`src/rtl/fetch_stage_pkg.sv`:
```
// Shared types and constants for the instruction-fetch stage.
package fetch_pkg;

  localparam int XLEN = 32;

  localparam logic [XLEN-1:0] NOP_INSTR   = 32'h0000_0013;  // ADDI x0,x0,0
  localparam logic [XLEN-1:0] ECALL_INSTR = 32'h0000_0073;

  typedef enum logic {
    RUN  = 1'b0,
    HALT = 1'b1
  } fetch_state_t;

  // Contents of the IF/ID pipeline register.
  typedef struct packed {
    logic [XLEN-1:0] instr;
    logic [XLEN-1:0] pc;
    logic [XLEN-1:0] pc_plus4;
    logic            valid;
  } if_id_t;

  // Redirect targets drop bit 0, as JALR does.
  function automatic logic [XLEN-1:0] redirect_pc(input logic [XLEN-1:0] target);
    return target & ~XLEN'(1);
  endfunction

endpackage

```
`src/rtl/fetch_stage_if.sv`:
```
// Bus between the fetch stage and the rest of the core / instruction ROM.
interface fetch_stage_if #(
  parameter int DATA_WIDTH = 32
);

  logic                  stall;
  logic                  flush;
  logic [DATA_WIDTH-1:0] pc_target;
  logic [DATA_WIDTH-1:0] imem_addr;
  logic [DATA_WIDTH-1:0] imem_rdata;
  logic [DATA_WIDTH-1:0] instr_d;
  logic [DATA_WIDTH-1:0] pc_d;
  logic [DATA_WIDTH-1:0] pc_plus4_d;
  logic                  valid_d;
  logic                  halted;
  logic                  misaligned;
  logic [31:0]           fetch_count;

  // Fetch-stage side.
  modport master (
    input  stall, flush, pc_target, imem_rdata,
    output imem_addr, instr_d, pc_d, pc_plus4_d, valid_d,
           halted, misaligned, fetch_count
  );

  // Core / ROM side.
  modport slave (
    output stall, flush, pc_target, imem_rdata,
    input  imem_addr, instr_d, pc_d, pc_plus4_d, valid_d,
           halted, misaligned, fetch_count
  );

endinterface

```
`src/rtl/fetch_stage_if_id_reg.sv`:
```
// IF/ID pipeline register: bubble wins over load, otherwise hold.
module if_id_reg
  import fetch_pkg::*;
(
  input  logic   clk,
  input  logic   rst_n,
  input  logic   load,
  input  logic   bubble,
  input  if_id_t data,
  output if_id_t ifid
);

  if_id_t ifid_q;

  // A bubble replaces only the instruction and valid bit; the PCs keep their old values.
  always_ff @(posedge clk) begin
    if (!rst_n) begin
      ifid_q.instr    <= NOP_INSTR;
      ifid_q.pc       <= '0;
      ifid_q.pc_plus4 <= '0;
      ifid_q.valid    <= 1'b0;
    end else if (bubble) begin
      ifid_q.instr <= NOP_INSTR;
      ifid_q.valid <= 1'b0;
    end else if (load) begin
      ifid_q <= data;
    end
  end

  assign ifid = ifid_q;

endmodule

```
`src/rtl/fetch_stage.sv`:
```
// Instruction-fetch stage: PC, RUN/HALT control, fetch counter and IF/ID register.
module fetch_stage
  import fetch_pkg::*;
#(
  parameter int                    DATA_WIDTH = XLEN,
  parameter logic [DATA_WIDTH-1:0] RESET_PC   = '0
) (
  input  logic          clk,
  input  logic          rst_n,
  fetch_stage_if.master bus
);

  fetch_state_t          state_q, state_d;
  logic [DATA_WIDTH-1:0] pc_f_q, pc_f_d;
  logic                  misaligned_q, misaligned_d;
  logic [31:0]           fetch_count_q, fetch_count_d;

  logic                  ifid_load;
  logic                  ifid_bubble;
  if_id_t                ifid_data;
  if_id_t                ifid;

  logic [DATA_WIDTH-1:0] pc_plus4;
  logic                  ecall_in_id;

  assign pc_plus4    = pc_f_q + DATA_WIDTH'(4);
  assign ecall_in_id = ifid.valid && (ifid.instr == ECALL_INSTR);

  assign ifid_data.instr    = bus.imem_rdata;
  assign ifid_data.pc       = pc_f_q;
  assign ifid_data.pc_plus4 = pc_plus4;
  assign ifid_data.valid    = 1'b1;

  // State, PC, sticky misaligned flag and fetch counter.
  always_ff @(posedge clk) begin
    if (!rst_n) begin
      state_q       <= RUN;
      pc_f_q        <= RESET_PC;
      misaligned_q  <= 1'b0;
      fetch_count_q <= '0;
    end else begin
      state_q       <= state_d;
      pc_f_q        <= pc_f_d;
      misaligned_q  <= misaligned_d;
      fetch_count_q <= fetch_count_d;
    end
  end

  // Per-cycle decision in RUN, first matching rule wins; HALT freezes everything.
  always_comb begin
    state_d       = state_q;
    pc_f_d        = pc_f_q;
    misaligned_d  = misaligned_q;
    fetch_count_d = fetch_count_q;
    ifid_load     = 1'b0;
    ifid_bubble   = 1'b0;
    case (state_q)
      RUN: begin
        if (bus.flush && bus.pc_target[1]) begin
          misaligned_d = 1'b1;
          ifid_bubble  = 1'b1;
          state_d      = HALT;
        end else if (bus.flush) begin
          pc_f_d      = redirect_pc(bus.pc_target);
          ifid_bubble = 1'b1;
        end else if (!bus.stall && ecall_in_id) begin
          ifid_bubble = 1'b1;
          state_d     = HALT;
        end else if (bus.stall) begin
          // hold everything
        end else begin
          pc_f_d        = pc_plus4;
          ifid_load     = 1'b1;
          fetch_count_d = fetch_count_q + 32'd1;
        end
      end
      HALT: begin
        // only reset leaves HALT
      end
      default: state_d = RUN;
    endcase
  end

  if_id_reg u_if_id_reg (
    .clk    (clk),
    .rst_n  (rst_n),
    .load   (ifid_load),
    .bubble (ifid_bubble),
    .data   (ifid_data),
    .ifid   (ifid)
  );

  assign bus.imem_addr   = pc_f_q;
  assign bus.instr_d     = ifid.instr;
  assign bus.pc_d        = ifid.pc;
  assign bus.pc_plus4_d  = ifid.pc_plus4;
  assign bus.valid_d     = ifid.valid;
  assign bus.halted      = (state_q == HALT);
  assign bus.misaligned  = misaligned_q;
  assign bus.fetch_count = fetch_count_q;

endmodule

```
`src/flat_wrapper.sv`:
```
// flat-port wrapper written by rule: the top's interface ports become plain ports
module fetch_stage_flat import fetch_pkg::*;
#(
  parameter int                    DATA_WIDTH = XLEN,
  parameter logic [DATA_WIDTH-1:0] RESET_PC   = '0
)
  (clk, rst_n, bus_stall, bus_flush, bus_pc_target, bus_imem_rdata, bus_imem_addr, bus_instr_d, bus_pc_d, bus_pc_plus4_d, bus_valid_d, bus_halted, bus_misaligned, bus_fetch_count);
  fetch_stage_if #(.DATA_WIDTH(DATA_WIDTH)) bus_i ();
  input  logic clk;
  input  logic rst_n;
  input wire logic [$bits(bus_i.stall)-1:0] bus_stall;
  input wire logic [$bits(bus_i.flush)-1:0] bus_flush;
  input wire logic [$bits(bus_i.pc_target)-1:0] bus_pc_target;
  input wire logic [$bits(bus_i.imem_rdata)-1:0] bus_imem_rdata;
  output wire logic [$bits(bus_i.imem_addr)-1:0] bus_imem_addr;
  output wire logic [$bits(bus_i.instr_d)-1:0] bus_instr_d;
  output wire logic [$bits(bus_i.pc_d)-1:0] bus_pc_d;
  output wire logic [$bits(bus_i.pc_plus4_d)-1:0] bus_pc_plus4_d;
  output wire logic [$bits(bus_i.valid_d)-1:0] bus_valid_d;
  output wire logic [$bits(bus_i.halted)-1:0] bus_halted;
  output wire logic [$bits(bus_i.misaligned)-1:0] bus_misaligned;
  output wire logic [$bits(bus_i.fetch_count)-1:0] bus_fetch_count;
  assign bus_i.stall = bus_stall;
  assign bus_i.flush = bus_flush;
  assign bus_i.pc_target = bus_pc_target;
  assign bus_i.imem_rdata = bus_imem_rdata;
  assign bus_imem_addr = bus_i.imem_addr;
  assign bus_instr_d = bus_i.instr_d;
  assign bus_pc_d = bus_i.pc_d;
  assign bus_pc_plus4_d = bus_i.pc_plus4_d;
  assign bus_valid_d = bus_i.valid_d;
  assign bus_halted = bus_i.halted;
  assign bus_misaligned = bus_i.misaligned;
  assign bus_fetch_count = bus_i.fetch_count;
  fetch_stage #(.DATA_WIDTH(DATA_WIDTH), .RESET_PC(RESET_PC)) u_core (.clk(clk), .rst_n(rst_n), .bus(bus_i));
endmodule
```
`config.mk`:
```
export PLATFORM = asap7
export DESIGN_NAME = fetch_stage_flat
export DESIGN_NICKNAME = d
export VERILOG_FILES = /design/src/rtl/fetch_stage_pkg.sv /design/src/rtl/fetch_stage_if.sv /design/src/rtl/fetch_stage_if_id_reg.sv /design/src/rtl/fetch_stage.sv /design/src/flat_wrapper.sv
export SDC_FILE = /design/constraint.sdc
export NUM_CORES = 1
export LEC_CHECK = 0
export ABC_AREA = 0
export BUFFER_PORTS_ARGS = -buffer_cell BUFx2_ASAP7_75t_R
export CORE_MARGIN = 0.5
export CORE_UTILIZATION = 55
export CORNER = BC
export CTS_CLUSTER_DIAMETER = 20
export CTS_CLUSTER_SIZE = 24
export DETAILED_ROUTE_END_ITERATION = 16
export PLACE_DENSITY_LB_ADDON = 0.08
export REMOVE_ABC_BUFFERS = 1
export SKIP_LAST_GASP = 1
export SLEW_MARGIN = 20
export SYNTH_ARGS = -nofsm -noshare
export SYNTH_HDL_FRONTEND = slang
export SYNTH_SLANG_ARGS = --single-unit
```
`constraint.sdc`:
```
# times in ps, capacitances in fF
create_clock -name clk -period 420 [get_ports clk]
set_clock_uncertainty 10 [all_clocks]
set_input_delay 105 -clock clk [delete_from_list [all_inputs] [get_ports clk]]
set_output_delay 105 -clock clk [all_outputs]
set_load 3 [all_outputs]
```
==> out/metrics.cfg, run 1 <==
[critical_path]
crit_family=simple AND/OR/NAND/NOR gates
crit_type=flop to flop
critPathLaunchType=flop
r2r_slack_ps=128
crit_chain=OR3x1 -> OR4x2 -> OR3x2 -> OR4x1 -> XNOR2x1 -> AO221x1
rr_worst_depth=6
reg2reg_from=u_core.bus.imem_addr[2]
critical-path-max-stage-delay_ps=59
crit_required_ps=471
cp.arrival_ps=343
path_max_fanout=15
r2r-end=u_core.bus.imem_addr[31]
slowest_stage=OR4x2
cp.buffers_inverters=0
cp-end-kind=flop

[floorplanning]
num_rows=53
fp.dieW_um=15.5
fp.dieH_um=15.5
die-area_um2=240
fp.coreArea_um2=206
start_util=0.561
ioPinCount=231

[sta]
fin_tns_setup_ps=0
rsz0062_at_grt=no
slew_viol_final=0
tightest_slew_ps=158
final_hold_viol_count=0
whs_ps=37.4
max_freq_mhz=3420
post-route-min-period_ps=292
finalCritPeriodShare=0.696
slew_headroom=0.506
setup_viol=0

[yosys]
syn_inst=938
synth_most_common_cell=INVx1
async_flop_share=0
synthTopCellsByCount=165 x INVx1, 159 x DFFHQNx1, 100 x OA211x2, 64 x BUFx2, 58 x AND2x2
synth_top_flop_cell=DFFHQNx1
synth.distinct_cells=34
synth_largest_area_cell=DFFHQNx1
avgSynthCellArea_um2=0.123
synth_area_um2=116
synth_top_area_frac=0.401
yosysSeqAreaShare=0.401
yosysWarningCount=1
ys_ff_latch=159
synth.area.top_cells=DFFHQNx1 40%, OA211x2 10%, INVx1 6.2%

[min_path]
hold_path.startpoint=u_core.bus.imem_addr[1]
worstHoldPathCells=2
hold_path.class=flop to flop
hold_end=u_core.bus.imem_addr[1]

[finish]
num_antenna_cells=0
area_growth_pct=19.2
fin_nets=1196
drive_above_1_share=0.466
seq_area_um2=46.4
nFillCells=1137
multi_input_area_um2=56.7

[drt]
wire_per_inst_um=1.96
drt_iter0_drc=300
drcViolationCount=0
vias=8936
vias_per_cell=7.17
drt_wl_total_um=2440
firstDrtPassIters=4
detail-route-antenna-nets=0

[pwr]
p_leak_nw=89.4
cellPowerDensity_nw_per_um2=10500
p_seq_frac=0.439
swShare=0.287
vdd_ir_drop_max_mv=4.43
p_sw_uw=416
p_clk_frac=0.393
finalPower_mw=1.45
comb_power_share=0.169
internal-power_mw=1.03

[clock_network]
h-tree-depth=4
cts_tree=built
cts_sinks=159
clk-insertion-delay-late_ps=64
cts_resized=0
cts_made_buffers=17
cts.path.max_buffers=2
cts_setup_buffers=0
path_clk_slew_ps=14
cts_hold_buf=0
ctsRootBufferMaster=BUFx4

[placement]
place_congestion=0.570
dp_hpwl_um=1660
port_buffers=226

[grt]
grt-ovfl-total=0
grt_pass1_wl_um=3870
grt_max_degree=103
track_usage=0.122
grt_pass1_vias=8321

[flow_run]
drv_cap=0

[status]
outcome=finished clean

## area by class of cell
type	instances	area share
Inverter	166	0.0528
Tap cell	106	0.0224
Clock buffer	20	0.0301
Tie cell	3	0.000952
Timing Repair Buffer	238	0.130
Clock inverter	12	0.0162
Sequential cell	159	0.336
Multi-Input combinational cell	543	0.411
## power by group through the flow
| stage | sequential (mW) | combinational, mW | clock, mW |
|---|---|---|---|
| floorplan | 0.652 | 0.181 | 0 |
| global placement | 0.654 | 0.242 | 0 |
| detailed placement | 0.654 | 0.243 | 0 |
| CTS | 0.636 | 0.244 | 0.572 |
| global route | 0.637 | 0.254 | 0.591 |
| finish | 0.636 | 0.244 | 0.569 |
## how the worst max path moves through the flow
stage	start	to	slack (ps)	cells after the start
final	u_core.bus.imem_addr[2]	u_core.bus.imem_addr[31]	128	6
after global routing	u_core.bus.imem_addr[2]	u_core.bus.imem_addr[31]	122	6
after CTS	u_core.bus.imem_addr[2]	u_core.bus.imem_addr[31]	131	6
after detailed placement	bus_stall	u_core.u_if_id_reg.ifid[71]	65	7
after global placement	bus_stall	u_core.u_if_id_reg.ifid[72]	66	7
after floorplan	bus_stall	u_core.bus.fetch_count[16]	-206	6
## layout by cell type (no fill, tap or decap), types with 2 or more instances in the layout
cell type	netlist	layout
AOI211x1	4	4
INVx5	0	3
NOR3x1	3	3
OA21x2	29	29
AND3x1	28	28
TIELOx1	1	3
AND5x1	8	8
INVx6	0	5
BUFx6f	3	4
NAND2x1	48	48
DFFHQNx1	159	159
OR4x1	24	24
AO21x1	43	42
CKINVDCx6p67	0	2
AND2x2	58	58
OR5x1	9	9
CKINVDCx5p33	0	2
BUFx3	2	7
XNOR2x2	14	14
AOI21x1	9	9
NOR2x1	19	19
OAI21x1	15	15
AO32x1	12	12
OR3x1	34	34
AO31x2	6	6
OR2x2	50	50
BUFx2	64	226
XNOR2x1	2	2
INVx1	165	165
BUFx10	0	17
OA211x2	100	100
AND4x1	7	7
AO221x1	16	16
## flip-flops by register name (all words and copies together), names as in the netlist
name / flops
u_core.bus.halted: 1
u_core.bus.misaligned: 1
u_core.bus.imem_addr: 31
u_core.bus.fetch_count: 32
u_core.u_if_id_reg.ifid: 94
## worst reg2reg max path, stage by stage (launching register included)
cell and delay, ps:
DFFHQNx1 54, OR3x1 46, OR4x2 60, OR3x2 43, OR4x1 35, XNOR2x1 19, AO221x1 23
## cell families (layout without fill, tap and decap cells)
group / count (synthesis) / count (layout) / synth area share
AND/OR/NAND/NOR: 290 / 290 / 0.230
AO/OA/AOI/OAI: 237 / 237 / 0.238
buffers and inverters: 235 / 436 / 0.109
flip-flops: 159 / 159 / 0.401
XOR/XNOR: 16 / 16 / 0.0224
other: 1 / 3 / 0.000378
## metrics by stage
step                      instance area, µm²  instances  setup WS [ps]   util
after floorplan                          110        871           -206      -
after global placement                   131       1214           66.4  0.636
after detailed placement                 131       1214           64.8  0.636
after CTS                                138       1246            131  0.667
after global routing                     138       1247            122  0.668
final                                    138       1247            128  0.668
## routing by layer
layer  GRT usage  up-vias  wire, µm
M5        0.0367        0       100
M3         0.238      565      1160
M6             0        0         0
M4        0.0530      144       257
M1             -     3549         -
M7             0        -         0
M2         0.270     4678       918
No activity file was read; power rests on OpenSTA's default activity.
==> run 2, diff against run 1 <==
==> constraint.sdc (replaced) <==
# times in ps, capacitances in fF
create_clock -name clk -period 280 [get_ports clk]
set_clock_uncertainty 10 [all_clocks]
set_input_delay 70 -clock clk [delete_from_list [all_inputs] [get_ports clk]]
set_output_delay 70 -clock clk [all_outputs]
set_load 3 [all_outputs]
==> run 2 against run 1 <==
Wire length is 1.9% higher. Sequential cell count stayed put. Utilization is 1.7 points higher. First-iteration DRC count is 28% lower. Non-clock buffer count is 29 higher. Critical path type unchanged. Largest power group is now clock.
==> out/metrics.cfg, run 2 (synthesis gave the netlist of run 1 again) <==
[floorplanning]
fp.coreArea_um2=206  ; unchanged
fp.dieH_um=15.5  ; unchanged
fp.dieW_um=15.5  ; unchanged
die-area_um2=240  ; unchanged
start_util=0.561  ; unchanged
num_rows=53  ; unchanged
ioPinCount=231  ; unchanged

[sta]
max_freq_mhz=3590  ; +4.9%
whs_ps=9.56  ; -27.9 ps
finalCritPeriodShare=0.995  ; +0.299
rsz0062_at_grt=no
setup_viol=0  ; unchanged
final_hold_viol_count=0  ; unchanged
tightest_slew_ps=122  ; -36.6 ps
slew_viol_final=0  ; unchanged
post-route-min-period_ps=279  ; -13.6 ps
setup_ws_ps=1.43  ; -126 ps
slew_headroom=0.620  ; +0.114

[critical_path]
path_max_fanout=57  ; +42
crit_required_ps=330  ; -142 ps
cp-end-kind=flop
r2r_slack_ps=1  ; -126 ps
critical-path-max-stage-delay_ps=45  ; -13 ps
cp.arrival_ps=328  ; -15 ps
crit_type=flop to flop
r2r-end=u_core.u_if_id_reg.ifid[7]
slowest_stage=OA211x2
critPathLaunchType=flop
rr_worst_depth=7  ; +1
crit_chain=AND4x1 -> AND5x1 -> AND3x1 -> BUFx6f -> AOI21x1 -> BUFx24 -> OA211x2
crit_start=u_core.u_if_id_reg.ifid[94]
reg2reg_from=u_core.u_if_id_reg.ifid[94]

[clock_network]
path_clk_slew_ps=14  ; about the same
cts_tree=built
h-tree-depth=4  ; unchanged
cts_resized=0  ; unchanged
cts_hold_buf=0  ; unchanged
cts_sinks=159  ; unchanged
cts.path.max_buffers=2  ; unchanged
clk-insertion-delay-late_ps=65  ; about the same
cts_setup_buffers=0  ; unchanged
ctsRootBufferMaster=BUFx4
cts_made_buffers=17  ; unchanged

[finish]
fin_nets=1225  ; +2.4%
drive_above_1_share=0.479  ; +0.0132
seq_area_um2=46.4  ; unchanged
layout_common_cells=226 x BUFx2, 165 x INVx1, 159 x DFFHQNx1, 100 x OA211x2, 58 x AND2x2
largest_register_ffs=94  ; unchanged
layout_commonest_cell=BUFx2
num_antenna_cells=0  ; unchanged
multi_input_area_um2=56.7  ; unchanged
nFillCells=1183  ; +4.0%
final_area_um2=141  ; +2.5%
area_growth_pct=22.2

[placement]
place_congestion=0.577  ; +1.3%
postPlaceCellArea_um2=135  ; +2.5%
port_buffers=226  ; unchanged
dp_hpwl_um=1780  ; +7.3%
place_ws_ps=0.115  ; -64.6 ps

[drt]
wire_per_inst_um=1.95  ; -0.43%
firstDrtPassIters=4  ; unchanged
drcViolationCount=0  ; unchanged
drt_iter0_drc=215  ; -28%
vias_per_cell=7.15  ; -0.17%
vias=9128  ; +2.1%
detail-route-antenna-nets=0  ; unchanged
drt_wl_total_um=2490  ; +1.9%

[grt]
grt-ovfl-total=0  ; unchanged
grt_max_degree=58  ; -44%
grt_pass1_vias=8713  ; +4.7%
track_usage=0.126  ; +0.00375
grt_pass1_wl_um=4010  ; +3.4%

[min_path]
hold_path.class=primary input to flop
worstHoldPathCells=3  ; +1
hold_end=u_core.u_if_id_reg.ifid[65]
hold_path.startpoint=bus_imem_rdata[0]

[pwr]
finalPower_mw=2.31  ; +60%
cellPowerDensity_nw_per_um2=16400  ; +56%
p_leak_nw=95.0  ; +6.2%
vdd_ir_drop_max_mv=8.32  ; +88%

[flow_run]
drv_cap=0  ; unchanged

[status]
outcome=finished clean

-- run 2: changes by cell type in the layout (fill, tap and decap cells not counted) --
cell	before	now
BUFx6f	4	10
INVx5	3	1
INVx6	5	3
BUFx24	1	5
BUFx12	1	2
BUFx3	7	30
CKINVDCx5p33	2	1
CKINVDCx6p67	2	0
INVx8	0	1
BUFx10	17	16
INVx3	0	2
-- run 2: metrics by stage --
stage | cells | util | setup TNS, ps
after global routing | 1276 | 0.685 | 0
after global placement | 1244 | 0.652 | 0
after CTS | 1276 | 0.685 | 0
after detailed placement | 1244 | 0.652 | 0
after floorplan | 871 | - | -32207
final | 1276 | 0.685 | 0
-- run 2: area by class of cell --
cell class | instances | share of cell area
well taps | 106 | 0.0219
clock buffers | 24 | 0.0403
tie cells | 3 | 0.000929
clock inverters | 8 | 0.00753
multi-input cells | 543 | 0.401
flip-flops and latches | 159 | 0.328
repair buffers | 267 | 0.149
inverters | 166 | 0.0515
-- run 2: critical path: cells and delay by family, from the launching register on --
kind / cells / cell delay [ps]
buffers and inverters: 2 / 43
flip-flops: 1 / 41
AND/OR/NAND/NOR: 3 / 81
AO/OA/AOI/OAI: 2 / 60
-- run 2: power by group --
part | internal (mW) | switching (mW) | leakage, nW
Clock | 0.606 | 0.376 | 6.27
Sequential | 0.920 | 0.0328 | 25.9
Combinational | 0.182 | 0.198 | 62.8
-- run 2: worst max-delay path by stage --
stage / slack (ps) / end
2_1_floorplan: -311 / u_core.bus.fetch_count[16]
3_3_place_gp: 2 / u_core.bus.imem_addr[17]
3_5_place_dp: 0.1 / u_core.bus.imem_addr[28]
4_1_cts: 12 / u_core.bus.fetch_count[29]
5_1_grt: 3 / u_core.u_if_id_reg.ifid[7]
6_report: 1 / u_core.u_if_id_reg.ifid[7]
-- run 2: layer usage --
layer / vias to the layer above / routed length [µm] / track usage
M7: - / 0 / 0
M4: 141 / 259 / 0.0478
M5: 0 / 113 / 0.0420
M3: 577 / 1200 / 0.251
M1: 3609 / - / -
M6: 0 / 0 / 0
M2: 4801 / 916 / 0.274
==> run 3, diff against run 2 <==
--- a/config.mk
+++ b/config.mk
@@ -8,7 +8,7 @@
 export ABC_AREA = 0
 export BUFFER_PORTS_ARGS = -buffer_cell BUFx2_ASAP7_75t_R
 export CORE_MARGIN = 0.5
-export CORE_UTILIZATION = 55
+export CORE_UTILIZATION = 35
 export CORNER = BC
 export CTS_CLUSTER_DIAMETER = 20
 export CTS_CLUSTER_SIZE = 24
==> run 3 against run 2 <==
Worst setup slack improved by 16 ps. Fmax grew 6.1%. Total power is 1.7% lower. Largest power group is now sequential cells.
==> out/metrics.cfg, run 3 (synthesis gave the netlist of run 1 again) <==
[critical_path]
cp-end-kind=flop
crit_required_ps=325  ; -4 ps
reg2reg_from=u_core.u_if_id_reg.ifid[88]
crit_chain=AND4x1 -> AND5x1 -> AND3x1 -> AO21x2 -> BUFx24 -> BUFx3 -> OA31x2 -> OA21x2
cp.arrival_ps=308  ; -20 ps
r2r-end=u_core.bus.fetch_count[16]
slowest_stage=DFFHQNx1
crit_start=u_core.u_if_id_reg.ifid[88]
crit_path_end=u_core.bus.fetch_count[16]
path_max_fanout=50  ; -12%
crit_type=flop to flop
r2r_slack_ps=17  ; +16 ps
rr_worst_depth=8  ; +1
critPathLaunchType=flop
critical-path-max-stage-delay_ps=41  ; -5 ps

[drt]
drcViolationCount=0  ; unchanged
m2_length_um=1190  ; +30%
vias=8999  ; -1.4%
vias_per_cell=6.81  ; -4.8%
firstDrtPassIters=4  ; unchanged
wire_per_inst_um=2.13  ; +9.3%
drt_iter0_drc=190  ; -12%
wl_m4_um=248  ; -4.2%
wl_m3_um=1280  ; +7.0%
drt_wl_total_um=2810  ; +13%
detail-route-antenna-nets=0  ; unchanged

[pwr]
internal-power_mw=1.67  ; -2.1%
p_seq_frac=0.418  ; +0.007
comb_power_share=0.172  ; +0.008
swShare=0.265  ; +0.00313
p_clk_frac=0.410  ; -0.014
vdd_ir_drop_max_mv=4.70  ; -44%
cellPowerDensity_nw_per_um2=15900  ; -3.0%
p_sw_uw=603  ; -0.56%
p_leak_nw=96.8  ; +2.0%

[finish]
layout_commonest_cell=BUFx2
largest_register_ffs=94  ; unchanged
nFillCells=1795  ; +52%
stdcell_count=1322  ; +3.6%
area_growth_pct=23.8
num_antenna_cells=0  ; unchanged
fin_nets=1243  ; +1.5%
layout_common_cells=228 x BUFx2, 165 x INVx1, 159 x DFFHQNx1, 100 x OA211x2, 58 x AND2x2
final_area_um2=143  ; +1.3%
drive_above_1_share=0.487  ; +0.00789

[floorplanning]
fp.dieH_um=19.2  ; +24%
fp.coreArea_um2=327  ; +59%
start_util=0.353  ; -0.207
ioPinCount=231  ; unchanged
num_rows=67  ; +26%
die-area_um2=368  ; +53%
fp.dieW_um=19.2  ; +24%

[status]
outcome=finished clean

[clock_network]
cts.path.max_buffers=2  ; unchanged
h-tree-depth=4  ; unchanged
cts_made_buffers=17  ; unchanged
cts_sinks=159  ; unchanged
cts_hold_buf=0  ; unchanged
clk-insertion-delay-late_ps=64  ; about the same
cts_setup_buffers=0  ; unchanged
cts_tree=built
path_clk_slew_ps=15  ; about the same
ctsRootBufferMaster=BUFx4
cts_resized=0  ; unchanged

[grt]
grt_pass1_vias=8450  ; -3.0%
grt-ovfl-total=0  ; unchanged
grt_pass1_wl_um=4290  ; +7.1%
grt_max_degree=51  ; -12%
track_usage=0.0929  ; -0.0329

[sta]
max_freq_mhz=3810  ; +6.1%
slew_headroom=0.789  ; +0.169
final_hold_viol_count=0  ; unchanged
setup_viol=0  ; unchanged
rsz0062_at_grt=no
slew_viol_final=0  ; unchanged
finalCritPeriodShare=0.938  ; -0.0569
post-route-min-period_ps=263  ; -15.9 ps
tightest_slew_ps=67.5  ; -54.0 ps

[min_path]
hold_path.class=primary input to flop

[placement]
place_congestion=0.536  ; -7.1%
placed_cells=1290  ; +3.7%
port_buffers=226  ; unchanged
dp_hpwl_um=2010  ; +13%
postPlaceCellArea_um2=137  ; +1.9%

[flow_run]
drv_cap=0  ; unchanged

[run 3: worst min path at each step]
| stage | startpoint | endpoint | cells after the start |
|---|---|---|---|
| floorplan | u_core.u_if_id_reg.ifid[65] | u_core.u_if_id_reg.ifid[65] | 2 |
| global placement | u_core.bus.misaligned | u_core.bus.misaligned | 2 |
| detailed placement | u_core.bus.misaligned | u_core.bus.misaligned | 2 |
| CTS | bus_imem_rdata[4] | u_core.u_if_id_reg.ifid[69] | 3 |
| global route | bus_imem_rdata[4] | u_core.u_if_id_reg.ifid[69] | 3 |
| finish | bus_imem_rdata[4] | u_core.u_if_id_reg.ifid[69] | 3 |
[run 3: critical path, delay by kind of cell (launching register included)]
family | cells | cell delay [ps]
flops | 1 | 41
buf+inv | 2 | 48
simple gates | 3 | 77
compound gates | 3 | 62
[run 3: power by group through the flow]
stage	Sequential, mW	Combinational (mW)	Clock (mW)
after floorplan	0.978	0.272	0
after global placement	0.978	0.395	0
after detailed placement	0.978	0.395	0
after CTS	0.952	0.396	0.945
after global routing	0.953	0.412	0.970
final	0.951	0.392	0.932
[run 3: metal layers]
layer | global-route usage | part of all wire
M2 | 0.218 | 0.42
M6 | 0 | 0
M5 | 0.0271 | 0.034
M4 | 0.0371 | 0.088
M7 | 0 | 0
M3 | 0.174 | 0.45
[run 3: metrics by stage]
step	hold slack [ps]	total power, mW	setup slack (ps)	utilization	setup TNS [ps]
floorplan	36.3	1.25	-311	-	-32207
global placement	36.4	1.37	-4.17	0.419	-4.17
detailed placement	36.4	1.37	-3.69	0.419	-3.69
CTS	7.27	2.29	18.8	0.437	0
global route	5.81	2.34	9.77	0.437	0
finish	9.35	2.27	17.4	0.437	0
[run 3: layout make-up]
cell class                 count  area, µm²  area share
multi-input combinational    543       56.7       0.396
inverter                     166       7.28      0.0508
clock inverter                 8      0.714     0.00499
clock buffer                  24       5.38      0.0376
timing repair buffer         285       22.7       0.158
tap                          134       3.91      0.0273
sequential                   159       46.4       0.324
tie                            3      0.131    0.000917
